<file path="src/rtl/tr_fuzzy_pkg.sv">
// Shared types and constants for the interval type-2 trapezoidal fuzzifier:
// FSM states, slope regions, divider length and the six MF breakpoint sets.
package tr_fuzzy_pkg;

  typedef enum logic [2:0] {
    S_IDLE,
    S_LOAD,
    S_CALC,
    S_DIV,
    S_WB,
    S_DONE
  } state_t;

  typedef enum logic [1:0] {
    R_PLAT,
    R_ZERO,
    R_RISE,
    R_FALL
  } region_t;

  localparam int DIV_ITERS = 16;

  localparam logic [7:0] H_UP  = 8'd255;
  localparam logic [7:0] H_LOW = 8'd204;

  typedef struct packed {
    logic [7:0] a;
    logic [7:0] b;
    logic [7:0] c;
    logic [7:0] d;
    logic [7:0] h;
  } mf_t;

  // Index k follows evaluation order: 1U, 2U, 3U, 1L, 2L, 3L.
  function automatic mf_t mf_params(input logic [2:0] k);
    case (k)
      3'd0:    mf_params = '{a: 8'd0,   b: 8'd0,   c: 8'd64,  d: 8'd128, h: H_UP};
      3'd1:    mf_params = '{a: 8'd64,  b: 8'd112, c: 8'd144, d: 8'd192, h: H_UP};
      3'd2:    mf_params = '{a: 8'd128, b: 8'd192, c: 8'd255, d: 8'd255, h: H_UP};
      3'd3:    mf_params = '{a: 8'd0,   b: 8'd0,   c: 8'd48,  d: 8'd112, h: H_LOW};
      3'd4:    mf_params = '{a: 8'd80,  b: 8'd120, c: 8'd136, d: 8'd176, h: H_LOW};
      3'd5:    mf_params = '{a: 8'd144, b: 8'd208, c: 8'd255, d: 8'd255, h: H_LOW};
      default: mf_params = '{a: 8'd0,   b: 8'd0,   c: 8'd0,   d: 8'd0,   h: 8'd0};
    endcase
  endfunction

endpackage

</file>
<file path="src/rtl/tr_fuzzy_div.sv">
// Restoring 16/8 unsigned divider, one quotient bit per enabled cycle.
// The first bit is resolved on the load edge, so valid rises after 16 enabled edges.
module tr_fuzzy_div
  import tr_fuzzy_pkg::*;
(
  input  logic        clk,
  input  logic        rst,
  input  logic        en,
  input  logic        load,
  input  logic [15:0] dividend,
  input  logic [7:0]  divisor,
  output logic [15:0] quotient,
  output logic        valid
);

  logic [7:0]  rem;
  logic [15:0] quo;
  logic [7:0]  dvsr;
  logic [3:0]  count;

  // Returns {next remainder, next quotient shift register}.
  function automatic logic [23:0] div_step(input logic [7:0] r, input logic [15:0] q,
                                           input logic [7:0] dv);
    logic [8:0] sh;
    logic       ge;
    sh = {r, q[15]};
    ge = (sh >= {1'b0, dv});
    div_step = {(ge ? 8'(sh - {1'b0, dv}) : sh[7:0]), q[14:0], ge};
  endfunction

  always_ff @(posedge clk) begin
    if (rst) begin
      rem   <= '0;
      quo   <= '0;
      dvsr  <= '0;
      count <= '0;
    end else if (en) begin
      if (load) begin
        {rem, quo} <= div_step(8'd0, dividend, divisor);
        dvsr       <= divisor;
        count      <= 4'(DIV_ITERS - 1);
      end else if (count != 4'd0) begin
        {rem, quo} <= div_step(rem, quo, dvsr);
        count      <= count - 4'd1;
      end
    end
  end

  assign quotient = quo;
  assign valid    = (count == 4'd0);

endmodule

</file>
<file path="src/rtl/tr_fuzzify.sv">
// Sequential interval type-2 fuzzifier: one shared divider evaluates the trapezoid grades.
// Define TR_FUZZY_LOWER_EN to evaluate lower MFs separately instead of scaling the uppers.
module tr_fuzzify
  import tr_fuzzy_pkg::*;
(
  input  logic       clk,
  input  logic       rst,
  input  logic       EN_SCLK,
  input  logic       start,
  input  logic [7:0] x,
  output logic       busy,
  output logic       done,
  output logic [7:0] FOU_1_UP,
  output logic [7:0] FOU_2_UP,
  output logic [7:0] FOU_3_UP,
  output logic [7:0] FOU_1_LOW,
  output logic [7:0] FOU_2_LOW,
  output logic [7:0] FOU_3_LOW
);

`ifdef TR_FUZZY_LOWER_EN
  localparam logic [2:0] LAST_K = 3'd5;
`else
  localparam logic [2:0] LAST_K = 3'd2;
  logic [7:0] low_scaled;
`endif

  state_t      state, state_n;
  region_t     region_c, region_q;
  logic [7:0]  x_reg;
  logic [2:0]  k;
  mf_t         mf;
  logic [15:0] num;
  logic [7:0]  den;
  logic [15:0] quotient;
  logic        div_valid;
  logic [7:0]  grade;
  logic        done_q;
  logic [7:0]  shadow      [6];
  logic [7:0]  shadow_next [6];
  logic [7:0]  fou         [6];

  assign mf = mf_params(k);

  // Plateau wins over the zero check so shoulders reach full height at x=0 / x=255.
  always_comb begin
    region_c = R_ZERO;
    num      = '0;
    den      = 8'd1;
    if (x_reg >= mf.b && x_reg <= mf.c) begin
      region_c = R_PLAT;
    end else if (x_reg <= mf.a || x_reg >= mf.d) begin
      region_c = R_ZERO;
    end else if (x_reg < mf.b) begin
      region_c = R_RISE;
      num      = 16'(mf.h) * 16'(x_reg - mf.a);
      den      = mf.b - mf.a;
    end else begin
      region_c = R_FALL;
      num      = 16'(mf.h) * 16'(mf.d - x_reg);
      den      = mf.d - mf.c;
    end
  end

  tr_fuzzy_div u_div (
    .clk      (clk),
    .rst      (rst),
    .en       (EN_SCLK),
    .load     (state == S_CALC),
    .dividend (num),
    .divisor  (den),
    .quotient (quotient),
    .valid    (div_valid)
  );

  always_comb begin
    case (region_q)
      R_PLAT:  grade = mf.h;
      R_ZERO:  grade = 8'd0;
      default: grade = (|quotient[15:8]) ? 8'hFF : quotient[7:0];
    endcase
  end

`ifndef TR_FUZZY_LOWER_EN
  assign low_scaled = 8'((16'(grade) * 16'(H_LOW)) >> 8);
`endif

  always_comb begin
    shadow_next = shadow;
    if (state == S_WB) begin
      shadow_next[k] = grade;
`ifdef TR_FUZZY_LOWER_EN
`else
      shadow_next[k + 3'd3] = low_scaled;
`endif
    end
  end

  always_comb begin
    state_n = state;
    case (state)
      S_IDLE:  if (start) state_n = S_LOAD;
      S_LOAD:  state_n = S_CALC;
      S_CALC:  state_n = S_DIV;
      S_DIV:   if (div_valid) state_n = S_WB;
      S_WB:    state_n = (k == LAST_K) ? S_DONE : S_CALC;
      S_DONE:  state_n = S_IDLE;
      default: state_n = S_IDLE;
    endcase
  end

  // Results are published on the edge entering DONE so they are visible while done is high.
  always_ff @(posedge clk) begin
    if (rst) begin
      state    <= S_IDLE;
      x_reg    <= '0;
      k        <= '0;
      region_q <= R_ZERO;
      done_q   <= 1'b0;
      shadow   <= '{default: '0};
      fou      <= '{default: '0};
    end else if (EN_SCLK) begin
      state  <= state_n;
      done_q <= (state == S_WB) && (k == LAST_K);
      if (state == S_IDLE && start) x_reg <= x;
      if (state == S_LOAD) k <= '0;
      if (state == S_CALC) region_q <= region_c;
      if (state == S_WB) begin
        shadow <= shadow_next;
        if (k != LAST_K) k <= k + 3'd1;
        else fou <= shadow_next;
      end
    end
  end

  assign busy      = (state != S_IDLE) && (state != S_DONE);
  assign done      = done_q;
  assign FOU_1_UP  = fou[0];
  assign FOU_2_UP  = fou[1];
  assign FOU_3_UP  = fou[2];
  assign FOU_1_LOW = fou[3];
  assign FOU_2_LOW = fou[4];
  assign FOU_3_LOW = fou[5];

endmodule

</file>
<file path="config.mk">
export PLATFORM = ihp-sg13g2
export DESIGN_NAME = tr_fuzzify
export DESIGN_NICKNAME = d
export VERILOG_FILES = /design/src/rtl/tr_fuzzy_pkg.sv /design/src/rtl/tr_fuzzy_div.sv /design/src/rtl/tr_fuzzify.sv
export SDC_FILE = /design/constraint.sdc
export NUM_CORES = 1
export LEC_CHECK = 0
export ABC_AREA = 0
export BUFFER_PORTS_ARGS = -buffer_cell sg13g2_buf_2
export CORE_ASPECT_RATIO = 1.75
export CORE_UTILIZATION = 30
export CTS_BUF_LIST = sg13g2_buf_4 sg13g2_buf_8
export CTS_CLUSTER_DIAMETER = 30
export DETAILED_ROUTE_END_ITERATION = 12
export GPL_ROUTABILITY_DRIVEN = 0
export SLEW_MARGIN = 40
export SYNTH_ARGS = -nofsm -noshare
export SYNTH_HDL_FRONTEND = slang
export SYNTH_SLANG_ARGS = --single-unit
export TNS_END_PERCENT = 20
</file>
<file path="constraint.sdc">
create_clock -name clk -period 6.36 [get_ports clk]
set_input_delay 0.318 -clock clk [delete_from_list [all_inputs] [get_ports clk]]
set_output_delay 0.318 -clock clk [all_outputs]
set_load 0.02 [all_outputs]
</file>
==> results_dict.tcl, run 1 <==
set metrics [dict create \
    status "finished, violations left" \
    violations "fanout limit" \
    critPathKind "register to register" \
    drv_fanout 1 \
    grt_max_degree 17 \
    hold_viol_final 0 \
    finalSetupTns_ns 0 \
    clk_path_buf_depth 3 \
    start_util 0.304 \
    worstPathArrival_ns 4.36 \
    io_buffers 61 \
    final_util 0.320 \
    seq_area_frac_synth 0.244 \
    syn_avg_cell_area_um2 12.0 \
    n_antenna_cell 0 \
    num_vias 17500 \
    dp_hpwl_mm 63.8 \
    rsz0062_at_grt "no" \
    ys.flop_type "dfrbpq_1" \
    first_global_vias 15800 \
    grt_pass1_wl_mm 116 \
    fin_crit_ns 4.17 \
    ys_types 39 \
    fp.coreArea_um2 92500 \
    clkSinkCount 140 \
    initialDrtViolationCount 2006 \
    synth_top_area_frac 0.244 \
    critPathMaxFanout 8 \
    timing.rr.end "FOU_1_LOW[2]$_SDFFE_PP0P_" \
    antenna_found_initial 0 \
    num-nets-final 2511 \
    pin_count 62 \
    cts_hold_buffers 0 \
    drcViolationCount 0 \
    die_width_um 266 \
    min_path_cells 2 \
    syn2layout_area_growth_pct 5.17 \
    irDropWorstVdd_v 0.00228 \
    totalWireLength_mm 77.8 \
    post-cts-setup-buffer-count 0 \
    hp-start "rst" \
    finalSetupViolCount 0 \
    drv_cap 0 \
    yosys_warnings 1 \
    taps 0 \
    ys_ff_latch 140 \
    tightest_slew_ns 0.776 \
    cp.required_ns 6.55 \
    skew_ns 0.0104 \
    synth_area_leaders "dfrbpq_1, o21ai_1, a21oi_1" \
    drtAntennaViolNets 0 \
    cts.htree.levels 5 \
    largest_register_ffs 42 \
    cts_root_buf "buf_8" \
    synthCells 2351 \
    netlist_area_um2 28100 \
    min_path_type "input port to register" \
    slew_violations 0 \
    clk_latency_ns 0.31 \
    dp.cells 2448 \
    worstHoldEndpoint "u_div.quotient[12]$_SDFFE_PP0P_" \
    dieArea_um2 117000 \
    die_y_um 440 \
    fin_cells 2509 \
    wl_per_cell_um 31.0 \
    maxSlewHeadroom 0.690 \
    cts_resized 0 \
    max_flop_register "shadow" \
    synth_top_area_cell "dfrbpq_1" \
    tritoncts "built" \
    start_kind "register" \
    reg2reg_depth 18 \
    synth.most_common_cell "o21ai_1" \
    layout-drive-gt1-share 0.0506 \
    overflow 0 \
    powerDensity_nw_per_um2 109 \
    synth_top_cells_by_count "o21ai_1, nor2_1, a21oi_1, nand2_1, buf_1" \
    vias_per_cell 6.99 \
    num_rows 106 \
    first_pass_iters 6 \
    timing.final.crit_share 0.656 \
    r2r-start "k[1]$_SDFFE_PP0P_" \
    gr-usage-all-layers 0.0851 \
    leakage_uw 4.00 \
    ff2ff_setup_slack_ns 2.19 \
    critPathCaptureType "register" \
    clock.fmax_mhz 240 \
    cts.clk_slew.worst_paths_ns 0.03 \
    cts_made_buffers 49 \
]
## worst max-delay path, stage by stage (launching register included)
cell	delay, ns
dfrbpq_1	0.23
buf_1	0.17
buf_1	0.16
a21o_1	0.28
o21ai_1	0.36
nand2_1	0.47
a21o_1	0.19
a221oi_1	0.36
a21oi_1	0.15
o21ai_1	0.20
nand3_1	0.14
a21o_1	0.15
a221oi_1	0.16
xnor2_1	0.46
a22oi_1	0.18
nor2_1	0.09
a21oi_1	0.07
o21ai_1	0.12
and2_1	0.10
## kinds of logic (layout without fill, tap and decap cells)
family	after synthesis	in the layout	synth area share
xor+xnor	146	146	0.0754
flops	140	140	0.244
other cells	1	140	0.000258
compound gates	700	700	0.250
mux	43	43	0.0285
simple gates	939	939	0.287
buf+inv	382	401	0.115
## cell usage in the layout (no fill, tap or decap), types with 12 or more instances in the layout
cell / Yosys / layout
buf_8: 9 / 49
buf_2: 73 / 61
nor2_1: 263 / 263
or4_1: 12 / 12
nand2b_1: 52 / 52
nand2_1: 243 / 243
dfrbpq_1: 140 / 140
buf_1: 204 / 216
nor2b_1: 41 / 41
nor3_1: 62 / 62
a221oi_1: 67 / 67
o21ai_1: 264 / 264
xor2_1: 45 / 45
xnor2_1: 101 / 101
or3_1: 20 / 20
inv_1: 61 / 73
nand4_1: 30 / 30
a21oi_1: 247 / 247
and2_1: 55 / 55
a21o_1: 48 / 48
mux2_1: 41 / 41
and3_1: 13 / 13
a22oi_1: 73 / 73
nand3_1: 71 / 71
or2_1: 27 / 27
tiehi: 1 / 140
nor4_1: 16 / 16
## through the flow
step	hold slack [ns]	power, uW	setup slack (ns)	instance area (um2)
after floorplan	0.264	2140	3.44	29100
after CTS	0.166	3200	2.33	29600
after detailed placement	0.290	2330	2.37	28400
after global placement	0.283	2330	2.36	28400
final	0.205	3210	2.19	29600
after global routing	0.164	3370	1.94	29600
## where the power goes
group	internal (uW)	total, uW	switching, uW
combinational	434	1110	677
sequential	1210	1220	11.4
clock	569	876	304
## layout make-up
class                      instances  area [um2]
tie                              140        1020
multi-input combinational       1828       18000
clock inverter                    12        65.3
fill                            6448       62900
clock buffer                      49        1160
timing repair buffer             277        2120
inverter                          63         347
sequential                       140        6860
## per-layer routing
layer,routed length [um],part of all wire,up-vias,track usage
Metal2,39300,0.50,8009,0.236
Metal4,12700,0.16,16,0.0267
Metal5,54,0.00069,-,0
Metal1,-,-,8313,-
Metal3,25800,0.33,1202,0.0954
## how the worst max path moves through the flow
stage                                startpoint                              end  slack, ns  cells after the start
after floorplan           x_reg[0]$_SDFFE_PP0P_  u_div.quotient[10]$_SDFFE_PP0P_       3.44                     23
after global placement        k[1]$_SDFFE_PP0P_        FOU_1_LOW[2]$_SDFFE_PP0P_       2.36                     18
after detailed placement      k[1]$_SDFFE_PP0P_        FOU_1_LOW[2]$_SDFFE_PP0P_       2.37                     18
after CTS                     k[1]$_SDFFE_PP0P_        FOU_1_LOW[2]$_SDFFE_PP0P_       2.33                     18
after global routing          k[1]$_SDFFE_PP0P_          shadow[18]$_SDFFE_PP0P_       1.94                     18
final                         k[1]$_SDFFE_PP0P_        FOU_1_LOW[2]$_SDFFE_PP0P_       2.19                     18
No activity file was read; power rests on OpenSTA's default activity.
==> run 2, diff against run 1 <==
==> constraint.sdc (replaced) <==
create_clock -name clk -period 4.2 [get_ports clk]
set_input_delay 0.21 -clock clk [delete_from_list [all_inputs] [get_ports clk]]
set_output_delay 0.21 -clock clk [all_outputs]
set_load 0.02 [all_outputs]
==> results_dict.tcl, run 2 (same netlist as run 1, synthesis figures left out) <==
set metrics [dict create \
    cp.required_ns 4.39 \
    layout-drive-gt1-share 0.0537 \
    maxSlewHeadroom 0.685 \
    hold_viol_final 0 \
    num_vias 17700 \
    n_antenna_cell 0 \
    critPathMaxFanout 8 \
    ff2ff_setup_slack_ns 0.40 \
    nFillCells 6418 \
    first_pass_iters 5 \
    antenna_found_initial 0 \
    clkSinkCount 140 \
    post-cts-setup-buffer-count 0 \
    critPathKind "register to register" \
    hold_ws_ns 0.0906 \
    finalSetupTns_ns 0 \
    fin_cells 2534 \
    post-place-ws_ns 0.469 \
    min_path_type "input port to register" \
    cts.clk_slew.worst_paths_ns 0.03 \
    start_kind "register" \
    grt_pass1_wl_mm 116 \
    fp.coreArea_um2 92500 \
    multi_input_area_um2 18000 \
    leakage_uw 3.99 \
    overflow 0 \
    critPathCaptureType "register" \
    drtAntennaViolNets 0 \
    powerDensity_nw_per_um2 164 \
    die_width_um 266 \
    gr-usage-all-layers 0.0857 \
    skew_ns 0.0116 \
    dp.cells 2473 \
    critPathMaxStageDelay_ns 0.41 \
    status "finished, violations left" \
    tightest_slew_ns 0.791 \
    cp_common_cell "o21ai_1" \
    clk_path_buf_depth 3 \
    cts_made_buffers 49 \
    r2r-start "k[1]$_SDFFE_PP0P_" \
    grt_max_degree 17 \
    first_global_vias 15800 \
    pin_count 62 \
    reg2reg_depth 17 \
    violations "fanout limit" \
    finalSetupViolCount 0 \
    irDropWorstVdd_v 0.00748 \
    ff_latch_area_um2 6860 \
    dieArea_um2 117000 \
    fin_crit_ns 3.80 \
    drcViolationCount 0 \
    slew_violations 0 \
    num-nets-final 2536 \
    crit_slowest_cell "xnor2_1" \
    rsz0062_at_grt "no" \
    num_rows 106 \
    wl_per_cell_um 30.8 \
    crit_start "k[1]$_SDFFE_PP0P_" \
    timing.final.crit_share 0.904 \
    dp_hpwl_mm 64.1 \
    cts_resized 0 \
    worstPathArrival_ns 3.99 \
    io_buffers 61 \
    fin_ws_ns 0.401 \
    mostFrequentLayoutCells "o21ai_1, nor2_1, a21oi_1" \
    timing.rr.end "shadow[18]$_SDFFE_PP0P_" \
    vias_per_cell 7.00 \
    largest_register_ffs 42 \
    clock.fmax_mhz 263 \
    endpoint "shadow[18]$_SDFFE_PP0P_" \
    totalWireLength_mm 78.2 \
    max_flop_register "shadow" \
    cts.htree.levels 5 \
    die_y_um 440 \
    final_common_cell "o21ai_1" \
    worstPathCellList "buf_1, a21o_1, o21ai_1, o21ai_1, a21o_1, a221oi_1, a21oi_1, o21ai_1, nand3_1, a21o_1, a221oi_1, xnor2_1, a22oi_1, nor2_1, a21oi_1, o21ai_1, and2_1" \
    syn2layout_area_growth_pct 5.88 \
    start_util 0.304 \
    taps 0 \
    drv_fanout 1 \
    initialDrtViolationCount 1888 \
    tritoncts "built" \
    hp-start "rst" \
    drv_cap 0 \
    cts_root_buf "buf_8" \
    clk_latency_ns 0.32 \
    cts_hold_buffers 0 \
]
-- run 2: how the worst min path moves through the flow --
stage,to,slack [ns],cells after the start
floorplan,shadow[19]$_SDFFE_PP0P_,0.26,2
global placement,FOU_2_UP[4]$_SDFFE_PP0P_,0.29,2
detailed placement,FOU_3_UP[1]$_SDFFE_PP0P_,0.29,2
CTS,u_div.quotient[12]$_SDFFE_PP0P_,0.06,2
global route,u_div.quotient[12]$_SDFFE_PP0P_,0.05,2
finish,u_div.quotient[12]$_SDFFE_PP0P_,0.09,2
-- run 2: layout make-up --
class | instances | area share
Clock buffer | 49 | 0.0388
Multi-Input combinational cell | 1828 | 0.605
Clock inverter | 12 | 0.00219
Sequential cell | 140 | 0.230
Tie cell | 140 | 0.0341
Inverter | 63 | 0.0116
Timing Repair Buffer | 302 | 0.0779
-- run 2: per-layer routing --
layer	GRT usage	wire, um
Metal5	0	101
Metal4	0.0236	12500
Metal3	0.0958	25600
Metal2	0.242	39900
-- run 2: power by group --
| group | internal [uW] | switching, uW |
|---|---|---|
| clock network | 861 | 460 |
| registers | 1840 | 18.9 |
| logic | 663 | 1030 |
-- run 2: worst max-delay path: cells and delay by family (launching register included) --
kind,cells,cell delay [ns]
DFF,1,0.23
buffers and inverters,1,0.15
AOI/OAI and AO/OA,12,2.53
xor gates and xnor gates,1,0.41
and+or+nand+nor,3,0.36
-- run 2: through the flow --
stage          utilization  cell area (um2)  power [uW]
4_1_cts              0.322            29800        4860
3_5_place_dp         0.309            28600        3540
2_1_floorplan            -            29100        3230
6_report             0.322            29800        4870
3_3_place_gp         0.309            28600        3530
5_1_grt              0.322            29800        5110
==> run 3, diff against run 2 <==
--- a/config.mk
+++ b/config.mk
@@ -5,7 +5,7 @@
 export SDC_FILE = /design/constraint.sdc
 export NUM_CORES = 1
 export LEC_CHECK = 0
-export ABC_AREA = 0
+export ABC_AREA = 1
 export BUFFER_PORTS_ARGS = -buffer_cell sg13g2_buf_2
 export CORE_ASPECT_RATIO = 1.75
 export CORE_UTILIZATION = 30
==> results_dict.tcl, run 3 <==
set metrics [dict create \
    status "finished, violations left" \
    violations "fanout limit" \
    syn_avg_cell_area_um2 11.9 \
    final_common_cell "nand2_1" \
    ys_types 37 \
    dieArea_um2 97100 \
    start_util 0.302 \
    min_path_type "input port to register" \
    largest_register_ffs 48 \
    n_antenna_cell 0 \
    hold_viol_final 0 \
    drv_fanout 1 \
    synth_area_leaders "dfrbpq_1, nand2_1, a21oi_1" \
    totalWireLength_mm 56.6 \
    grt_max_degree 17 \
    irDropWorstVdd_v 0.0115 \
    cp_top_family "simple AND/OR/NAND/NOR gates" \
    postPlaceCellArea_um2 24100 \
    die_y_um 399 \
    clk_latency_ns 0.31 \
    drtAntennaViolNets 0 \
    drcViolationCount 0 \
    num_rows 96 \
    synthCells 1917 \
    mostFrequentLayoutCells "nand2_1, a21oi_1, inv_1" \
    synth_top_cells_by_count "nand2_1, a21oi_1, o21ai_1, inv_1, nor2_1" \
    dp_hpwl_mm 47.6 \
    initialDrtViolationCount 1141 \
    clk_path_buf_depth 3 \
    cts.clk_slew.worst_paths_ns 0.03 \
    finalPower_uw 7080 \
    synth_top_area_cell "dfrbpq_1" \
    synth_top_area_frac 0.314 \
    first_pass_iters 7 \
    grt_pass1_wl_mm 85.5 \
    critPathMaxFanout 8 \
    ff2ff_setup_slack_ns 0.43 \
    yosys_warnings 1 \
    clock.fmax_mhz 265 \
    gr-usage-all-layers 0.0767 \
    worstPathArrival_ns 3.96 \
    post-cts-setup-buffer-count 0 \
    rsz0062_at_grt "no" \
    fin_crit_ns 3.77 \
    ys.flop_type "dfrbpq_1" \
    vias_per_cell 6.21 \
    critPathCaptureType "register" \
    io_buffers 61 \
    max_flop_register "shadow" \
    cts_root_buf "buf_8" \
    tritoncts "built" \
    seq_area_frac_synth 0.314 \
    cts_hold_buffers 0 \
    antenna_found_initial 0 \
    taps 0 \
    maxSlewHeadroom 0.763 \
    crit_slowest_cell "dfrbpq_1" \
    netlist_area_um2 22800 \
    layout-drive-gt1-share 0.102 \
    final_util 0.336 \
    pin_count 62 \
    tightest_slew_ns 0.594 \
    drv_cap 0 \
    ys_ff_latch 146 \
    cp_num_buf_inv 5 \
    synth.most_common_cell "nand2_1" \
    powerDensity_nw_per_um2 279 \
    critPathKind "register to register" \
    leakage_uw 3.20 \
    timing.final.crit_share 0.898 \
    finalSetupViolCount 0 \
    clkSinkCount 146 \
    num-nets-final 2183 \
    first_global_vias 12300 \
    critPathMaxStageDelay_ns 0.30 \
    die_width_um 243 \
    cts.htree.levels 5 \
    cp_common_cell "nand2_2" \
    finalInstanceArea_um2 25400 \
    cts_resized 0 \
    cp.required_ns 4.39 \
    overflow 0 \
    syn2layout_area_growth_pct 11.4 \
    finalSetupTns_ns 0 \
    fp.coreArea_um2 75400 \
    slew_violations 0 \
    wl_per_cell_um 25.9 \
    cts_made_buffers 49 \
    num_vias 13600 \
    start_kind "register" \
    skew_ns 0.00768 \
]
[run 3: cell types whose count changed after synthesis, sizes merged, moves of 56 or more]
cell   before  now
inv        63  217
nand2     246  389
nand3      71  136
a22oi      73   17
buf       319  115
nor2      263  169
o21ai     264  205
[run 3: logic make-up (layout without fill, tap and decap cells)]
kind of cell,count (synthesis),after routing,share of synthesized area
compound gates,494,494,0.207
flops,146,146,0.314
simple gates,821,821,0.301
buf+inv,332,453,0.0999
xor+xnor,123,123,0.0784
other cells,1,146,0.000319
[run 3: final cells by class]
class | instances | area [um2]
clock buffer | 49 | 1160
fill | 5169 | 50100
multi-input combinational | 1438 | 13300
clock inverter | 14 | 76.2
tie | 146 | 1060
timing repair buffer | 173 | 1370
inverter | 217 | 1230
sequential | 146 | 7150
[run 3: per-stage QoR]
step	setup slack (ns)	hold slack [ns]	cells
CTS	0.476	0.0920	2183
global placement	0.505	0.301	2120
floorplan	1.29	0.284	2062
finish	0.428	0.135	2183
global route	0.0703	0.0937	2183
detailed placement	0.482	0.302	2120
[run 3: routing by layer]
metal / routed length [um] / GRT usage / vias to the layer above
Metal1: - / - / 6737
Metal5: 13 / 0 / -
Metal4: 6530 / 0.00984 / 4
Metal3: 17400 / 0.0839 / 682
Metal2: 32700 / 0.228 / 6133
[run 3: path summary, 6_finish.rpt]
| path | from | depth (start not counted) | to |
|---|---|---|---|
| setup / recovery | k[0]$_SDFFE_PP0P_ | 30 | u_div.quotient[14]$_SDFFE_PP0P_ |
| hold / removal | x[5] | 3 | x_reg[5]$_SDFFE_PP0P_ |
| setup reg to reg | k[0]$_SDFFE_PP0P_ | 30 | u_div.quotient[14]$_SDFFE_PP0P_ |
| hold reg to reg | u_div.rem[7]$_SDFFE_PP0P_ | 2 | u_div.rem[7]$_SDFFE_PP0P_ |
[run 3: worst register-to-register path: cells and delay by family (launching register included)]
family,cells,stage delay (ns)
buffers and inverters,5,0.53
AOI/OAI and AO/OA,3,0.29
and+or+nand+nor,15,1.36
DFF,1,0.30
xor gates and xnor gates,7,1.21
[run 3: power breakdown]
part | switching (uW) | internal (uW) | total [uW]
sequential | 39.9 | 1980 | 2020
combinational | 2340 | 1390 | 3720
clock | 466 | 863 | 1330
total | 2840 | 4230 | 7080
